--- src/rtl/sr04_echo_emulator.sv ---
// sr04_echo_emulator: HC-SR04 responder that qualifies a trigger pulse and answers with a distance-encoded echo.
module sr04_echo_emulator #(
    parameter int CLK_FREQ    = 100_000_000,
    parameter int TRIG_MIN_US = 10,
    parameter int BURST_US    = 200,
    parameter int US_PER_CM   = 58,
    parameter int MIN_CM      = 2,
    parameter int MAX_CM      = 400,
    parameter int TIMEOUT_US  = 38000,
    parameter int HOLDOFF_US  = 10000
) (
    input  logic       clk,
    input  logic       reset,
    input  logic       i_trigger,
    input  logic [8:0] i_distance,
    input  logic       i_no_target,
    output logic       o_echo,
    output logic       o_busy,
    output logic       o_trig_err
);
    localparam int DIV = CLK_FREQ / 1_000_000;
    localparam int DW  = DIV > 1 ? $clog2(DIV) : 1;
    localparam logic [DW-1:0] DIV_LAST = DW'(DIV - 1);
    localparam logic [7:0]  TRIG_MIN   = 8'(TRIG_MIN_US);
    localparam logic [8:0]  MIN_D      = 9'(MIN_CM);
    localparam logic [8:0]  MAX_D      = 9'(MAX_CM);
    localparam logic [15:0] MUL        = 16'(US_PER_CM);
    localparam logic [15:0] TIMEOUT    = 16'(TIMEOUT_US);
    localparam logic [15:0] BURST_LAST = 16'(BURST_US - 1);
    localparam logic [15:0] HOLD_LAST  = 16'(HOLDOFF_US - 1);

    typedef enum logic [2:0] {IDLE, TRIG_MEAS, BURST, ECHO, HOLDOFF} state_t;

    state_t        state_q;
    logic [DW-1:0] div_q;
    logic [2:0]    sync_q;
    logic [7:0]    wcnt_q;
    logic [15:0]   cnt_q, width_q, width_d;
    logic [8:0]    dist_d;
    logic          echo_q, err_q, tick, rise, fall;

    assign tick   = div_q == DIV_LAST;
    assign rise   = sync_q[1] & ~sync_q[2];
    assign fall   = ~sync_q[1] & sync_q[2];
    assign dist_d = i_distance < MIN_D ? MIN_D : (i_distance > MAX_D ? MAX_D : i_distance);
    assign width_d = i_no_target ? TIMEOUT : 16'(dist_d) * MUL;

    assign o_echo     = echo_q;
    assign o_trig_err = err_q;
    assign o_busy     = state_q != IDLE;

    always_ff @(posedge clk or posedge reset) begin
        if (reset) begin
            state_q <= IDLE;
            div_q   <= '0;
            sync_q  <= '0;
            wcnt_q  <= '0;
            cnt_q   <= '0;
            width_q <= '0;
            echo_q  <= 1'b0;
            err_q   <= 1'b0;
        end else begin
            div_q  <= tick ? '0 : div_q + 1'b1;
            sync_q <= {sync_q[1:0], i_trigger};
            err_q  <= 1'b0;
            case (state_q)
                IDLE: if (rise) begin
                    wcnt_q  <= '0;
                    state_q <= TRIG_MEAS;
                end
                TRIG_MEAS: begin
                    if (fall) begin
                        cnt_q <= '0;
                        if (wcnt_q >= TRIG_MIN) begin
                            width_q <= width_d;
                            state_q <= BURST;
                        end else begin
                            err_q   <= 1'b1;
                            state_q <= IDLE;
                        end
                    end else if (tick && wcnt_q != 8'hFF) begin
                        wcnt_q <= wcnt_q + 8'd1;
                    end
                end
                BURST: if (tick) begin
                    if (cnt_q == BURST_LAST) begin
                        cnt_q   <= '0;
                        echo_q  <= 1'b1;
                        state_q <= ECHO;
                    end else begin
                        cnt_q <= cnt_q + 16'd1;
                    end
                end
                ECHO: if (tick) begin
                    if (cnt_q == width_q - 16'd1) begin
                        cnt_q   <= '0;
                        echo_q  <= 1'b0;
                        state_q <= HOLDOFF;
                    end else begin
                        cnt_q <= cnt_q + 16'd1;
                    end
                end
                HOLDOFF: if (tick) begin
                    if (cnt_q == HOLD_LAST) begin
                        cnt_q   <= '0;
                        state_q <= IDLE;
                    end else begin
                        cnt_q <= cnt_q + 16'd1;
                    end
                end
                default: state_q <= IDLE;
            endcase
        end
    end
endmodule

--- config.mk ---
export PLATFORM = asap7
export DESIGN_NAME = sr04_echo_emulator
export DESIGN_NICKNAME = d
export VERILOG_FILES = /design/src/rtl/sr04_echo_emulator.sv
export SDC_FILE = /design/constraint.sdc
export NUM_CORES = 1
export LEC_CHECK = 0
export BUFFER_PORTS_ARGS = -buffer_cell BUFx2_ASAP7_75t_R
export CORE_MARGIN = 1
export CORE_UTILIZATION = 25
export CORNER = TC
export DETAILED_ROUTE_END_ITERATION = 7
export PLACE_DENSITY = 0.48
export SYNTH_ARGS = -nofsm -noshare
export SYNTH_HDL_FRONTEND = slang
export SYNTH_SLANG_ARGS = --single-unit
--- constraint.sdc ---
# times in ps, capacitances in fF
create_clock -name clk -period 925 [get_ports clk]
set_input_delay 185 -clock clk [delete_from_list [all_inputs] [get_ports clk]]
set_output_delay 185 -clock clk [all_outputs]
set_load 5 [all_outputs]
==> results of run 1 <==
[area by class of cell]
cell class / instances / area (sq um)
Inverter: 80 / 3.53
Fill cell: 1257 / 197
Timing Repair Buffer: 15 / 1.09
Clock inverter: 3 / 0.744
Tap cell: 122 / 3.56
Multi-Input combinational cell: 387 / 43.3
Clock buffer: 5 / 0.510
Sequential cell: 54 / 20.5
Tie cell: 54 / 2.36
[state kept, by name, summed over array words and instances, names as in the netlist]
register    count
cnt_q          16
div_q           7
o_echo          1
o_trig_err      1
state_q         3
sync_q          3
wcnt_q          8
width_q        15
[worst max-delay path by stage]
stage | end | slack, ps
floorplan | width_q[12]$_DFFE_PP0P_ | 131
global placement | width_q[11]$_DFFE_PP0P_ | 96
detailed placement | width_q[11]$_DFFE_PP0P_ | 86
CTS | width_q[11]$_DFFE_PP0P_ | 155
global route | width_q[11]$_DFFE_PP0P_ | 128
finish | width_q[11]$_DFFE_PP0P_ | 149
[worst register-to-register path: stages (launching register included)]
cell,delay [ps]
DFFASRHQNx1_ASAP7_75t_R,84
AND5x2_ASAP7_75t_R,55
AND2x2_ASAP7_75t_R,31
XNOR2x2_ASAP7_75t_R,36
OR5x1_ASAP7_75t_R,44
OR5x1_ASAP7_75t_R,59
OA31x2_ASAP7_75t_R,55
AND3x1_ASAP7_75t_R,31
OR3x1_ASAP7_75t_R,30
[per-layer routing]
metal	GRT usage	routed length, microns	vias to the layer above	part of all wire
M1	-	-	1918	-
M5	0.00884	18	0	0.013
M3	0.0968	678	172	0.51
M4	0.00748	69	16	0.052
M6	0	0	0	0
M2	0.116	568	2810	0.43
M7	0	0	-	0
[cell usage in the layout, fill, tap and decap left out, drive strengths merged, types with 6 or more instances in the layout]
cell type and count:
AND2 24, AND3 27, AND4 12, AO21 52, AO22 6, AO221 7, AOI21 7, AOI22 6
BUF 20, DFFASRHQN 54, FA 11, INV 81, NAND2 21, NOR2 27, OA21 28, OA211 7
OAI21 14, OR2 10, OR3 32, OR4 20, TIEHI 54, XNOR2 30, XOR2 12
[per-stage QoR]
| stage | hold WS [ps] | utilization | worst slack, ps |
|---|---|---|---|
| floorplan | 46.6 | - | 131 |
| CTS | 46.6 | 0.277 | 155 |
| detailed placement | 48.2 | 0.272 | 86.0 |
| global placement | 47.3 | 0.272 | 96.2 |
| finish | 47.7 | 0.277 | 149 |
| global route | 48.6 | 0.277 | 128 |
[kinds of logic (layout without fill, tap and decap cells)]
| group | after synthesis | count (layout) | share of synthesized area |
|---|---|---|---|
| compound gates | 142 | 142 | 0.231 |
| xor+xnor | 42 | 42 | 0.0980 |
| fa+ha+maj | 16 | 16 | 0.0420 |
| buf+inv | 102 | 103 | 0.0752 |
| flops | 54 | 54 | 0.296 |
| other cells | 1 | 54 | 0.000633 |
| simple gates | 187 | 187 | 0.257 |
[power groups by stage]
stage	clock network [mW]	registers, mW	logic [mW]
floorplan	0	0.0526	0.0792
global placement	0	0.0532	0.0859
detailed placement	0	0.0532	0.0864
CTS	0.0394	0.0516	0.0865
global route	0.0416	0.0520	0.0910
finish	0.0380	0.0516	0.0862
==> reports/qor_table.md, run 1 <==
| Step | Item | Value |
|:---|:---|:---|
| synthesis | Synth cell count leaders | INVx1_ASAP7_75t_R (79), DFFASRHQNx1_ASAP7_75t_R (54), AO21x1_ASAP7_75t_R (52) |
| status | Outcome | finished, final reports clean |
| grt | Grt ovf | 0 |
| clock tree | Number of clock buffers inserted by TritonCTS | 5 |
| routing | Post-route DRC violation count | 0 |
| floorplan | Floorplan Core Area | 273 sq um |
| floorplan | Total I/O pin count | 16 |
| clock tree | CTS resizes | 0 |
| placed design | Inst Count DP | 712 |
| worst setup path | Startpoint of the worst-slack reg-to-reg timing path | width_q[2]$_DFFE_PP0P_ |
| cells and area | Proportion of layout cells with a drive suffix above 1 | 0.247 |
| worst setup path | Crit path arrival time | 820 ps |
| worst setup path | Cell at the slowest stage of the critical path | FAx1_ASAP7_75t_R |
| timing | Relative slew margins | 0.247 |
| timing | Final hold violations | 0 |
| synthesis | Cells after Synth | 544 |
| worst setup path | Worst-case reg-to-reg path depth | 8 |
| clock tree | Post-CTS setup buffer count | 0 |
| worst setup path | Capture point of the worst reg-to-reg path | cnt_q[1]$_DFFE_PP0P_ |
| timing | Unrepaired setup endpoints after global routing | no |
| clock tree | CTS clk-pin slew, worst paths | 34 ps |
| floorplan | Floorplan die width | 18.6 microns |
| synthesis | Top cells by area, synth | DFFASRHQNx1_ASAP7_75t_R (30%), AO21x1_ASAP7_75t_R (6.6%), XNOR2x2_ASAP7_75t_R (6.5%), INVx1_ASAP7_75t_R (5.0%), OA21x2_ASAP7_75t_R (4.1%) |
| worst hold path | Number of stages on the worst hold path | 1 |
| worst hold path | Hold Path Class | register to register |
| floorplan | Initial core utilization | 0.253 |
| clock tree | Maximum root-to-sink buffer count | 2 |
| pwr | Switching power total | 77.3 uW |
| cells and area | Final-stage net count | 621 |
| timing | Transition time at the pin with the least slew margin | 241 ps |
| synthesis | Synth Area per Inst | 0.127 sq um |
| worst setup path | Crit path buffers/inverters | 2 |
| worst setup path | Peak per-stage delay on the critical path | 114 ps |
| worst setup path | Kind of start point of the critical path | primary input |
| timing | FMAX | 1.29 GHz |
| clock tree | Total number of clock tree sinks | 54 |
| worst setup path | Worst path top cell family by delay | simple AND/OR/NAND/NOR gates |
| pwr | Portion of total power attributed to sequential cells | 0.294 |
| synthesis | Distinct cells, synth | 42 |
| job | Max-capacitance violation count | 0 |
| placed design | Placer's final routability congestion estimate | 0.554 |
| cells and area | Area Growth Syn to Fin | 9.50% |
| grt | Total routing resource utilization after global routing | 0.0471 |
| floorplan | Number of rows in the core area | 61 |
| synthesis | Most used flip-flop cell after synthesis | DFFASRHQNx1_ASAP7_75t_R |
| synthesis | Yosys warning count | 1 |
| routing | Wire length per cell | 1.85 microns |
| worst setup path | R2R Setup Slk | 496 ps |
| synthesis | Share of the synthesized area in the top cell type | 0.296 |
| floorplan | Y dimension of the die | 18.6 microns |
| clock tree | Clock latency reported for the late side of the worst-skew pair | 63 ps |
| pwr | Power density normalized to cell area | 2330 nW/um^2 |
| placed design | Number of port buffers | 15 |
| synthesis | Top-count cell post-synth | INVx1_ASAP7_75t_R |
| cells and area | Area of all placed cells without fillers | 75.6 sq um |
| routing | Via density per instance | 6.83 |
| worst setup path | WP data required | 969 ps |
| placed design | Half-perimeter wire length after placement | 1060 microns |
| routing | Antenna viol nets, final | 0 |
| pwr | Internal power component | 98.6 uW |
| timing | Portion of the clock cycle consumed by the worst path in the final layout | 0.839 |
| routing | Number of optimization iterations in the first detailed-route pass | 4 |
| grt | Pin count of the biggest net entering global routing | 55 |
| pwr | Final Total Pwr | 176 uW |
| worst setup path | Critical path capture point type | register |
| synthesis | Synthesized cell area | 69.1 sq um |
| routing | Total Routed Length | 1340 microns |
| timing | Minimum clock period after layout | 776 ps |
| pwr | Relative contribution of the clock network to total power | 0.216 |
| synthesis | Cell accounting for the most synthesized area | DFFASRHQNx1_ASAP7_75t_R |
| timing | Worst clock skew | 5.56 ps |
| worst setup path | List of cells traversed by the critical path | BUFx2 > OR3x1 > OR4x1 > AO21x1 > INVx1 > FAx1 > OR3x1 > AND2x2 > FAx1 > NOR2x1 > NOR2x1 > AND3x1 > AO221x1 > NAND2x1 > AO221x2 |
| clock tree | Number of H-tree levels | 2 |
| worst hold path | Min-Delay Endpoint | sync_q[1]$_DFF_PP0_ |
| cells and area | Diodes inserted | 0 |
| clock tree | CTS root buffer | BUFx4_ASAP7_75t_R |
| routing | Number of DRC violations after detailed-routing iteration 0 | 110 |
| worst setup path | Worst setup startpoint | i_distance[2] |
| routing | Via Count | 4916 |
| floorplan | Overall die area | 347 sq um |
| worst setup path | Levels on crit path | 15 |
| timing | Final Slew Violations | 0 |
| pwr | Portion of total power attributed to combinational logic | 0.490 |
| worst hold path | HP Start | sync_q[0]$_DFF_PP0_ |
| clock tree | Clock tree from TritonCTS | done |
| placed design | Instance area after placement | 74.4 sq um |
| synthesis | Flip-flop and latch count after synthesis | 54 |
| clock tree | Hold-fix buffers, CTS | 0 |
| pwr | Leakage power | 56.1 nW |
| timing | Count of final setup violators | 0 |
| grt | Number of global-route vias before repair | 4495 |
| synthesis | Portion of the post-synthesis area used by sequential elements | 0.296 |
| pwr | Sw Share | 0.439 |
| cells and area | Final standard cell count with taps included and fillers excluded | 720 |
| synthesis | Proportion of synthesized flip-flops having asynchronous set or reset | 1.00 |
| worst setup path | Worst Setup Path Type | primary input to register |
| worst setup path | Max Fanout on Critical Path | 9 |
| pwr | Worst-case vdd ir drop | 0.732 mV |
| timing | Final-layout setup total negative slack | 0 ps |
| grt | Wire length of the first global-routing pass | 2180 microns |
No activity file was read; power rests on OpenSTA's default activity.
==> inputs of run 2 (changes only) <==
--- a/config.mk
+++ b/config.mk
@@ -5,6 +5,7 @@
 export SDC_FILE = /design/constraint.sdc
 export NUM_CORES = 1
 export LEC_CHECK = 0
+export ABC_AREA = 1
 export BUFFER_PORTS_ARGS = -buffer_cell BUFx2_ASAP7_75t_R
 export CORE_MARGIN = 1
 export CORE_UTILIZATION = 25
==> constraint.sdc (replaced) <==
# times in ps, capacitances in fF
create_clock -name clk -period 815 [get_ports clk]
set_input_delay 163 -clock clk [delete_from_list [all_inputs] [get_ports clk]]
set_output_delay 163 -clock clk [all_outputs]
set_load 5 [all_outputs]
==> reports/qor_table.md, run 2 <==
| Step | Item | Value | vs previous |
|:---|:---|:---|:---|
| status | Outcome | finished, final reports clean | unchanged |
| synthesis | Distinct cells, synth | 37 | was 42 |
| timing | Worst clock skew | 5.59 ps | was 5.56 ps |
| synthesis | Synth cell count leaders | INVx1_ASAP7_75t_R (107), NAND2x1_ASAP7_75t_R (56), DFFASRHQNx1_ASAP7_75t_R (54) | was INVx1_ASAP7_75t_R (79), DFFASRHQNx1_ASAP7_75t_R (54), AO21x1_ASAP7_75t_R (52) |
| worst setup path | Worst setup startpoint | i_distance[5] | was i_distance[2] |
| worst hold path | Hold Path Class | register to register | unchanged |
| worst setup path | List of cells traversed by the critical path | BUFx2 > NOR2x2 > AOI21x1 > OAI21x1 > NAND2x2 > INVx1 > FAx1 > INVx1 > XOR2x2 > FAx1 > XOR2x2 > AND3x1 > AO21x1 > AO21x1 > XNOR2x2 > AOI22x1 | was BUFx2 > OR3x1 > OR4x1 > AO21x1 > INVx1 > FAx1 > OR3x1 > AND2x2 > FAx1 > NOR2x1 > NOR2x1 > AND3x1 > AO221x1 > NAND2x1 > AO221x2 |
| timing | Minimum clock period after layout | 699 ps |  |
| worst setup path | Capture point of the critical path | width_q[12]$_DFFE_PP0P_ | was width_q[11]$_DFFE_PP0P_ |
| clock tree | Clock tree from TritonCTS | done | unchanged |
| cells and area | Proportion of layout cells with a drive suffix above 1 | 0.210 | was 0.247 |
| routing | Number of optimization iterations in the first detailed-route pass | 4 | unchanged |
| timing | Transition time at the pin with the least slew margin | 238 ps | was 241 ps |
| worst setup path | Crit path buffers/inverters | 3 | was 2 |
| floorplan | Y dimension of the die | 18.6 microns | about the same |
| placed design | Placer's final routability congestion estimate | 0.539 | was 0.554 |
| pwr | Worst-case vdd ir drop | 1.01 mV | was 0.732 mV |
| floorplan | Floorplan Core Area | 273 sq um | unchanged |
| floorplan | Floorplan die width | 18.6 microns | about the same |
| clock tree | CTS root buffer | BUFx4_ASAP7_75t_R | unchanged |
| worst setup path | Worst-case reg-to-reg path depth | 13 | was 8 |
| cells and area | Most flops, register | cnt_q | unchanged |
| cells and area | Max FFs per register | 16 | unchanged |
| cells and area | Registers with the highest flip-flop counts | cnt_q: 16 flops, width_q: 15 flops, wcnt_q: 8 flops | unchanged |
| clock tree | Total number of clock tree sinks | 54 | unchanged |
| timing | Portion of the clock cycle consumed by the worst path in the final layout | 0.857 |  |
| clock tree | Number of clock buffers inserted by TritonCTS | 5 | unchanged |
| grt | Wire length of the first global-routing pass | 1970 microns | was 2180 microns |
| pwr | Leakage power | 55.1 nW | was 56.1 nW |
| worst setup path | WP data required | 857 ps | was 969 ps |
| worst setup path | Startpoint of the worst-slack reg-to-reg timing path | width_q[1]$_DFFE_PP0P_ | was width_q[2]$_DFFE_PP0P_ |
| timing | Final Slew Violations | 0 | unchanged |
| floorplan | Number of rows in the core area | 61 | unchanged |
| cells and area | Top library cells by usage in the layout, fill and taps aside | INVx1_ASAP7_75t_R (106), NAND2x1_ASAP7_75t_R (56), DFFASRHQNx1_ASAP7_75t_R (54), TIEHIx1_ASAP7_75t_R (54) | was INVx1_ASAP7_75t_R (78), DFFASRHQNx1_ASAP7_75t_R (54), TIEHIx1_ASAP7_75t_R (54), AO21x1_ASAP7_75t_R (52), OR3x1_ASAP7_75t_R (32) |
| timing | Final hold violations | 0 | unchanged |
| cells and area | Final-stage net count | 638 | was 621 |
| synthesis | Cell accounting for the most synthesized area | DFFASRHQNx1_ASAP7_75t_R | unchanged |
| clock tree | Clock latency reported for the late side of the worst-skew pair | 63 ps | about the same |
| clock tree | Post-CTS setup buffer count | 0 | unchanged |
| synthesis | Portion of the post-synthesis area used by sequential elements | 0.297 | was 0.296 |
| cells and area | Final standard cell count with taps included and fillers excluded | 737 | was 720 |
| clock tree | Number of H-tree levels | 2 | unchanged |
| synthesis | Synth Area per Inst | 0.127 sq um | about the same |
| routing | Via Count | 4374 | was 4916 |
| clock tree | Hold-fix buffers, CTS | 0 | unchanged |
| timing | Unrepaired setup endpoints after global routing | no | unchanged |
| routing | Post-route DRC violation count | 0 | unchanged |
| grt | Total routing resource utilization after global routing | 0.0435 | was 0.0471 |
| grt | Pin count of the biggest net entering global routing | 55 | unchanged |
| synthesis | Proportion of synthesized flip-flops having asynchronous set or reset | 1.00 | unchanged |
| clock tree | CTS resizes | 0 | unchanged |
| worst setup path | Levels on crit path | 16 | was 15 |
| floorplan | Total I/O pin count | 16 | unchanged |
| synthesis | Yosys warning count | 1 | unchanged |
| synthesis | Synthesized cell area | 69.0 sq um | was 69.1 sq um |
| worst setup path | Max Fanout on Critical Path | 7 | was 9 |
| floorplan | Overall die area | 346 sq um | was 347 sq um |
| placed design | Number of port buffers | 15 | unchanged |
| routing | Via density per instance | 5.93 | was 6.83 |
| worst setup path | Kind of start point of the critical path | primary input | unchanged |
| floorplan | Initial core utilization | 0.253 | about the same |
| timing | Smallest setup slack after layout | 116 ps | was 149 ps |
| synthesis | Top-count cell post-synth | INVx1_ASAP7_75t_R | unchanged |
| worst setup path | Worst path top cell family by delay | adder cells | was simple AND/OR/NAND/NOR gates |
| grt | Number of global-route vias before repair | 4091 | was 4495 |
| cells and area | Area Growth Syn to Fin | 10.9% | was 9.50% |
| job | Max-capacitance violation count | 0 | unchanged |
| timing | WHS | 46.1 ps | was 47.7 ps |
| worst setup path | Crit path arrival time | 741 ps | was 820 ps |
| worst setup path | Peak per-stage delay on the critical path | 103 ps | was 114 ps |
| placed design | Worst setup timing slack at the placement stage | 44.4 ps | was 86.0 ps |
| routing | Total Routed Length | 1170 microns | was 1340 microns |
| worst setup path | Worst Setup Path Type | primary input to register | unchanged |
| worst setup path | Cell at the slowest stage of the critical path | FAx1_ASAP7_75t_R | unchanged |
| placed design | Inst Count DP | 729 | was 712 |
| cells and area | Most common cell after layout, fill and taps aside | INVx1_ASAP7_75t_R | unchanged |
| pwr | Power density normalized to cell area | 3360 nW/um^2 | was 2330 nW/um^2 |
| synthesis | Cells after Synth | 544 | unchanged |
| worst setup path | R2R Setup Slk | 342 ps | was 496 ps |
| timing | Count of final setup violators | 0 | unchanged |
| worst setup path | Capture point of the worst reg-to-reg path | cnt_q[8]$_DFFE_PP0P_ | was cnt_q[1]$_DFFE_PP0P_ |
| timing | FMAX | 1.43 GHz |  |
| synthesis | Top cells by area, synth | DFFASRHQNx1_ASAP7_75t_R (30%), XOR2x2_ASAP7_75t_R (9.8%), NAND2x1_ASAP7_75t_R (7.1%), OAI21x1_ASAP7_75t_R (7.1%), INVx1_ASAP7_75t_R (6.8%) | was DFFASRHQNx1_ASAP7_75t_R (30%), AO21x1_ASAP7_75t_R (6.6%), XNOR2x2_ASAP7_75t_R (6.5%), INVx1_ASAP7_75t_R (5.0%), OA21x2_ASAP7_75t_R (4.1%) |
| routing | Wire length per cell | 1.58 microns | was 1.85 microns |
| clock tree | Maximum root-to-sink buffer count | 2 | unchanged |
| placed design | Half-perimeter wire length after placement | 974 microns | was 1060 microns |
| worst setup path | Critical path capture point type | register | unchanged |
| timing | Relative slew margins | 0.256 | was 0.247 |
| synthesis | Share of the synthesized area in the top cell type | 0.297 | was 0.296 |
| synthesis | Most used flip-flop cell after synthesis | DFFASRHQNx1_ASAP7_75t_R | unchanged |
| cells and area | Diodes inserted | 0 | unchanged |
| routing | Number of DRC violations after detailed-routing iteration 0 | 59 | was 110 |
| timing | Final-layout setup total negative slack | 0 ps | unchanged |
| routing | Antenna viol nets, final | 0 | unchanged |
| synthesis | Flip-flop and latch count after synthesis | 54 | unchanged |
| grt | Grt ovf | 0 | unchanged |
| clock tree | CTS clk-pin slew, worst paths | 34 ps | about the same |
==> run 2: cell types whose count changed after synthesis, sizes merged, moves of 27 or more <==
cell and change:
NAND2 +40, OAI21 +28, OR3 -27, INV +29
XOR2 +32
==> run 2: power by group <==
part | internal, mW | leakage (nW) | switching [mW]
logic | 0.0567 | 45.3 | 0.0829
clock network | 0.0141 | 1.05 | 0.0298
registers | 0.0645 | 8.69 | 0.00906
total | 0.135 | 55.1 | 0.122
==> run 2: cells by family after synthesis <==
family | after synthesis | synth area share
fa+ha+maj | 12 | 0.0344
simple gates | 191 | 0.278
other cells | 1 | 0.000634
xor+xnor | 50 | 0.117
flops | 54 | 0.297
buf+inv | 114 | 0.0769
compound gates | 122 | 0.197
==> run 2: how the worst min path moves through the flow <==
stage,start,endpoint,slack (ps),cells past startpoint
6_report,sync_q[0]$_DFF_PP0_,sync_q[1]$_DFF_PP0_,46,1
5_1_grt,sync_q[0]$_DFF_PP0_,sync_q[1]$_DFF_PP0_,51,1
4_1_cts,sync_q[0]$_DFF_PP0_,sync_q[1]$_DFF_PP0_,48,1
3_5_place_dp,sync_q[0]$_DFF_PP0_,sync_q[1]$_DFF_PP0_,53,1
3_3_place_gp,sync_q[0]$_DFF_PP0_,sync_q[1]$_DFF_PP0_,52,1
2_1_floorplan,sync_q[0]$_DFF_PP0_,sync_q[1]$_DFF_PP0_,47,1
==> run 2: cell type report <==
cell class	count	area, sq um
fillers	1279	196
multi-input cells	375	43.2
flip-flops and latches	54	20.5
inverters	109	4.81
well taps	122	3.56
tie cells	54	2.36
repair buffers	15	1.09
clock inverters	3	0.569
clock buffers	5	0.510
==> run 2: stage by stage <==
step	utilization	power (mW)	area [sq um]
after floorplan	-	0.202	71.3
after global placement	0.276	0.217	75.5
after detailed placement	0.276	0.216	75.5
after CTS	0.280	0.260	76.6
after global routing	0.280	0.270	76.6
final	0.280	0.257	76.6
==> run 2: per-layer routing <==
metal | up-vias | wire length [microns] | global-route usage
M7 | - | 0 | 0
M6 | 0 | 0 | 0
M5 | 0 | 17 | 0.00872
M4 | 9 | 42 | 0.00815
M3 | 99 | 592 | 0.0897
M2 | 2474 | 514 | 0.105
M1 | 1792 | - | -
==> inputs of run 3 (changes only) <==
==> constraint.sdc (replaced) <==
# times in ps, capacitances in fF
create_clock -name clk -period 890 [get_ports clk]
set_input_delay 178 -clock clk [delete_from_list [all_inputs] [get_ports clk]]
set_output_delay 178 -clock clk [all_outputs]
set_load 5 [all_outputs]
==> reports/qor_table.md, run 3 (synthesized netlist as in run 2, its figures left out) <==
| Step | Item | Value | vs previous |
|:---|:---|:---|:---|
| timing | Smallest setup slack after layout | 176 ps | was 116 ps |
| cells and area | Final-stage net count | 638 | unchanged |
| floorplan | Total I/O pin count | 16 | unchanged |
| worst setup path | Startpoint of the worst-slack reg-to-reg timing path | width_q[1]$_DFFE_PP0P_ | unchanged |
| cells and area | Diodes inserted | 0 | unchanged |
| worst setup path | Capture point of the worst reg-to-reg path | cnt_q[6]$_DFFE_PP0P_ | was cnt_q[8]$_DFFE_PP0P_ |
| clock tree | CTS root buffer | BUFx4_ASAP7_75t_R | unchanged |
| grt | Wire length of the first global-routing pass | 1990 microns | was 1970 microns |
| timing | Transition time at the pin with the least slew margin | 244 ps | was 238 ps |
| status | Outcome | finished, final reports clean | unchanged |
| timing | Worst clock skew | 4.65 ps | was 5.59 ps |
| placed design | Number of port buffers | 15 | unchanged |
| cells and area | Proportion of layout cells with a drive suffix above 1 | 0.210 | unchanged |
| cells and area | Most common cell after layout, fill and taps aside | INVx1_ASAP7_75t_R | unchanged |
| worst setup path | Levels on crit path | 16 | unchanged |
| clock tree | Hold-fix buffers, CTS | 0 | unchanged |
| pwr | Worst-case vdd ir drop | 1.08 mV | was 1.01 mV |
| routing | Via Count | 4354 | was 4374 |
| timing | Unrepaired setup endpoints after global routing | no | unchanged |
| timing | Final hold violations | 0 | unchanged |
| job | Max-capacitance violation count | 0 | unchanged |
| timing | Minimum clock period after layout | 714 ps |  |
| timing | FMAX | 1.40 GHz |  |
| worst setup path | Crit path buffers/inverters | 3 | unchanged |
| worst setup path | Cell at the slowest stage of the critical path | FAx1_ASAP7_75t_R | unchanged |
| worst setup path | Capture point of the critical path | width_q[12]$_DFFE_PP0P_ | unchanged |
| clock tree | Number of H-tree levels | 2 | unchanged |
| worst setup path | Max Fanout on Critical Path | 7 | unchanged |
| pwr | Sw Share | 0.471 | was 0.473 |
| cells and area | Top library cells by usage in the layout, fill and taps aside | INVx1_ASAP7_75t_R (106), NAND2x1_ASAP7_75t_R (56), DFFASRHQNx1_ASAP7_75t_R (54), TIEHIx1_ASAP7_75t_R (54) | unchanged |
| grt | Pin count of the biggest net entering global routing | 55 | unchanged |
| worst setup path | Crit path arrival time | 756 ps | was 741 ps |
| routing | Via density per instance | 5.91 | was 5.93 |
| grt | Number of global-route vias before repair | 4196 | was 4091 |
| worst setup path | Worst path top cell family by delay | adder cells | unchanged |
| pwr | Leakage power | 55.0 nW | was 55.1 nW |
| floorplan | Floorplan die width | 18.6 microns | unchanged |
| cells and area | Area Growth Syn to Fin | 10.6% | was 10.9% |
| floorplan | Overall die area | 346 sq um | unchanged |
| cells and area | Most flops, register | cnt_q | unchanged |
| worst setup path | List of cells traversed by the critical path | BUFx2 > NOR2x2 > AOI21x1 > OAI21x1 > NAND2x2 > INVx1 > FAx1 > INVx1 > XOR2x2 > FAx1 > XOR2x2 > AND3x1 > AO21x1 > AO21x1 > XNOR2x2 > AOI22x1 | unchanged |
| placed design | Placer's final routability congestion estimate | 0.542 | was 0.539 |
| routing | Total Routed Length | 1170 microns | about the same |
| pwr | Relative contribution of the clock network to total power | 0.164 | was 0.171 |
| worst setup path | Worst setup startpoint | i_distance[5] | unchanged |
| clock tree | Clock latency reported for the late side of the worst-skew pair | 62 ps | was 63 ps |
| routing | Antenna viol nets, final | 0 | unchanged |
| timing | Final Slew Violations | 0 | unchanged |
| worst setup path | Worst-case reg-to-reg path depth | 13 | unchanged |
| worst setup path | Worst Setup Path Type | primary input to register | unchanged |
| floorplan | Initial core utilization | 0.253 | unchanged |
| pwr | Power density normalized to cell area | 3060 nW/um^2 | was 3360 nW/um^2 |
| timing | WHS | 47.7 ps | was 46.1 ps |
| floorplan | Floorplan Core Area | 273 sq um | unchanged |
| clock tree | Maximum root-to-sink buffer count | 2 | unchanged |
| timing | Final-layout setup total negative slack | 0 ps | unchanged |
| placed design | Half-perimeter wire length after placement | 971 microns | was 974 microns |
| worst setup path | Kind of start point of the critical path | primary input | unchanged |
| routing | Number of DRC violations after detailed-routing iteration 0 | 62 | was 59 |
| pwr | Portion of total power attributed to sequential cells | 0.288 | was 0.286 |
| clock tree | CTS clk-pin slew, worst paths | 32 ps | was 34 ps |
| cells and area | Post-Route Utilization | 0.279 | was 0.280 |
| worst setup path | Critical path capture point type | register | unchanged |
| clock tree | Number of clock buffers inserted by TritonCTS | 5 | unchanged |
| worst setup path | Peak per-stage delay on the critical path | 102 ps | was 103 ps |
| worst setup path | R2R Setup Slk | 420 ps | was 342 ps |
| cells and area | Registers with the highest flip-flop counts | cnt_q: 16 flops, width_q: 15 flops, wcnt_q: 8 flops | unchanged |
| clock tree | Total number of clock tree sinks | 54 | unchanged |
| grt | Total routing resource utilization after global routing | 0.0434 | was 0.0435 |
| worst setup path | WP data required | 932 ps | was 857 ps |
| routing | Number of optimization iterations in the first detailed-route pass | 3 | was 4 |
| timing | Portion of the clock cycle consumed by the worst path in the final layout | 0.802 |  |
| pwr | Internal power component | 123 uW | was 135 uW |
| clock tree | Post-CTS setup buffer count | 0 | unchanged |
| floorplan | Number of rows in the core area | 61 | unchanged |
| routing | Wire length per cell | 1.58 microns | about the same |
| grt | Grt ovf | 0 | unchanged |
| pwr | Portion of total power attributed to combinational logic | 0.548 | was 0.543 |
| timing | Count of final setup violators | 0 | unchanged |
| floorplan | Y dimension of the die | 18.6 microns | unchanged |
| routing | Post-route DRC violation count | 0 | unchanged |
| clock tree | Clock tree from TritonCTS | done | unchanged |
| clock tree | CTS resizes | 0 | unchanged |
| cells and area | Max FFs per register | 16 | unchanged |
| worst hold path | Hold Path Class | register to register | unchanged |
| timing | Relative slew margins | 0.237 | was 0.256 |
| pwr | Switching power total | 110 uW | was 122 uW |
| placed design | Worst setup timing slack at the placement stage | 104 ps | was 44.4 ps |
## run 3: cell types whose count changed in the layout (fill, tap and decap cells not counted), sizes merged
cell     delta
CKINVDC     -1
INV         +1
## run 3: area by class of cell
type,count,area [sq um]
clock buffers,5,0.510
flip-flops and latches,54,20.5
repair buffers,15,1.09
well taps,122,3.56
inverters,109,4.81
fillers,1329,197
tie cells,54,2.36
multi-input cells,375,43.2
clock inverters,3,0.306
## run 3: worst min path at each step
stage	end	start	slack (ps)	cells after the start
global placement	sync_q[1]$_DFF_PP0_	sync_q[0]$_DFF_PP0_	52	1
floorplan	sync_q[1]$_DFF_PP0_	sync_q[0]$_DFF_PP0_	47	1
finish	sync_q[1]$_DFF_PP0_	sync_q[0]$_DFF_PP0_	48	1
detailed placement	sync_q[1]$_DFF_PP0_	sync_q[0]$_DFF_PP0_	51	1
CTS	sync_q[1]$_DFF_PP0_	sync_q[0]$_DFF_PP0_	50	1
global route	sync_q[1]$_DFF_PP0_	sync_q[0]$_DFF_PP0_	51	1
## run 3: stage by stage
stage	area [sq um]	std cells	total power, mW
2_1_floorplan	71.3	597	0.185
3_3_place_gp	75.5	729	0.198
3_5_place_dp	75.5	729	0.198
4_1_cts	76.3	737	0.237
5_1_grt	76.3	737	0.246
6_report	76.3	737	0.234
## run 3: power groups by stage
| stage | registers (mW) | clock network (mW) | logic, mW |
|---|---|---|---|
| final | 0.0673 | 0.0384 | 0.128 |
| after global routing | 0.0680 | 0.0419 | 0.136 |
| after CTS | 0.0673 | 0.0401 | 0.129 |
| after detailed placement | 0.0692 | 0 | 0.129 |
| after global placement | 0.0691 | 0 | 0.129 |
| after floorplan | 0.0677 | 0 | 0.118 |
## run 3: per-layer routing
layer	track usage	routed length [microns]	vias up
M6	0	0	0
M1	-	-	1792
M4	0.00861	34	9
M5	0.00955	19	0
M2	0.103	523	2489
M7	0	0	-
M3	0.0895	587	64
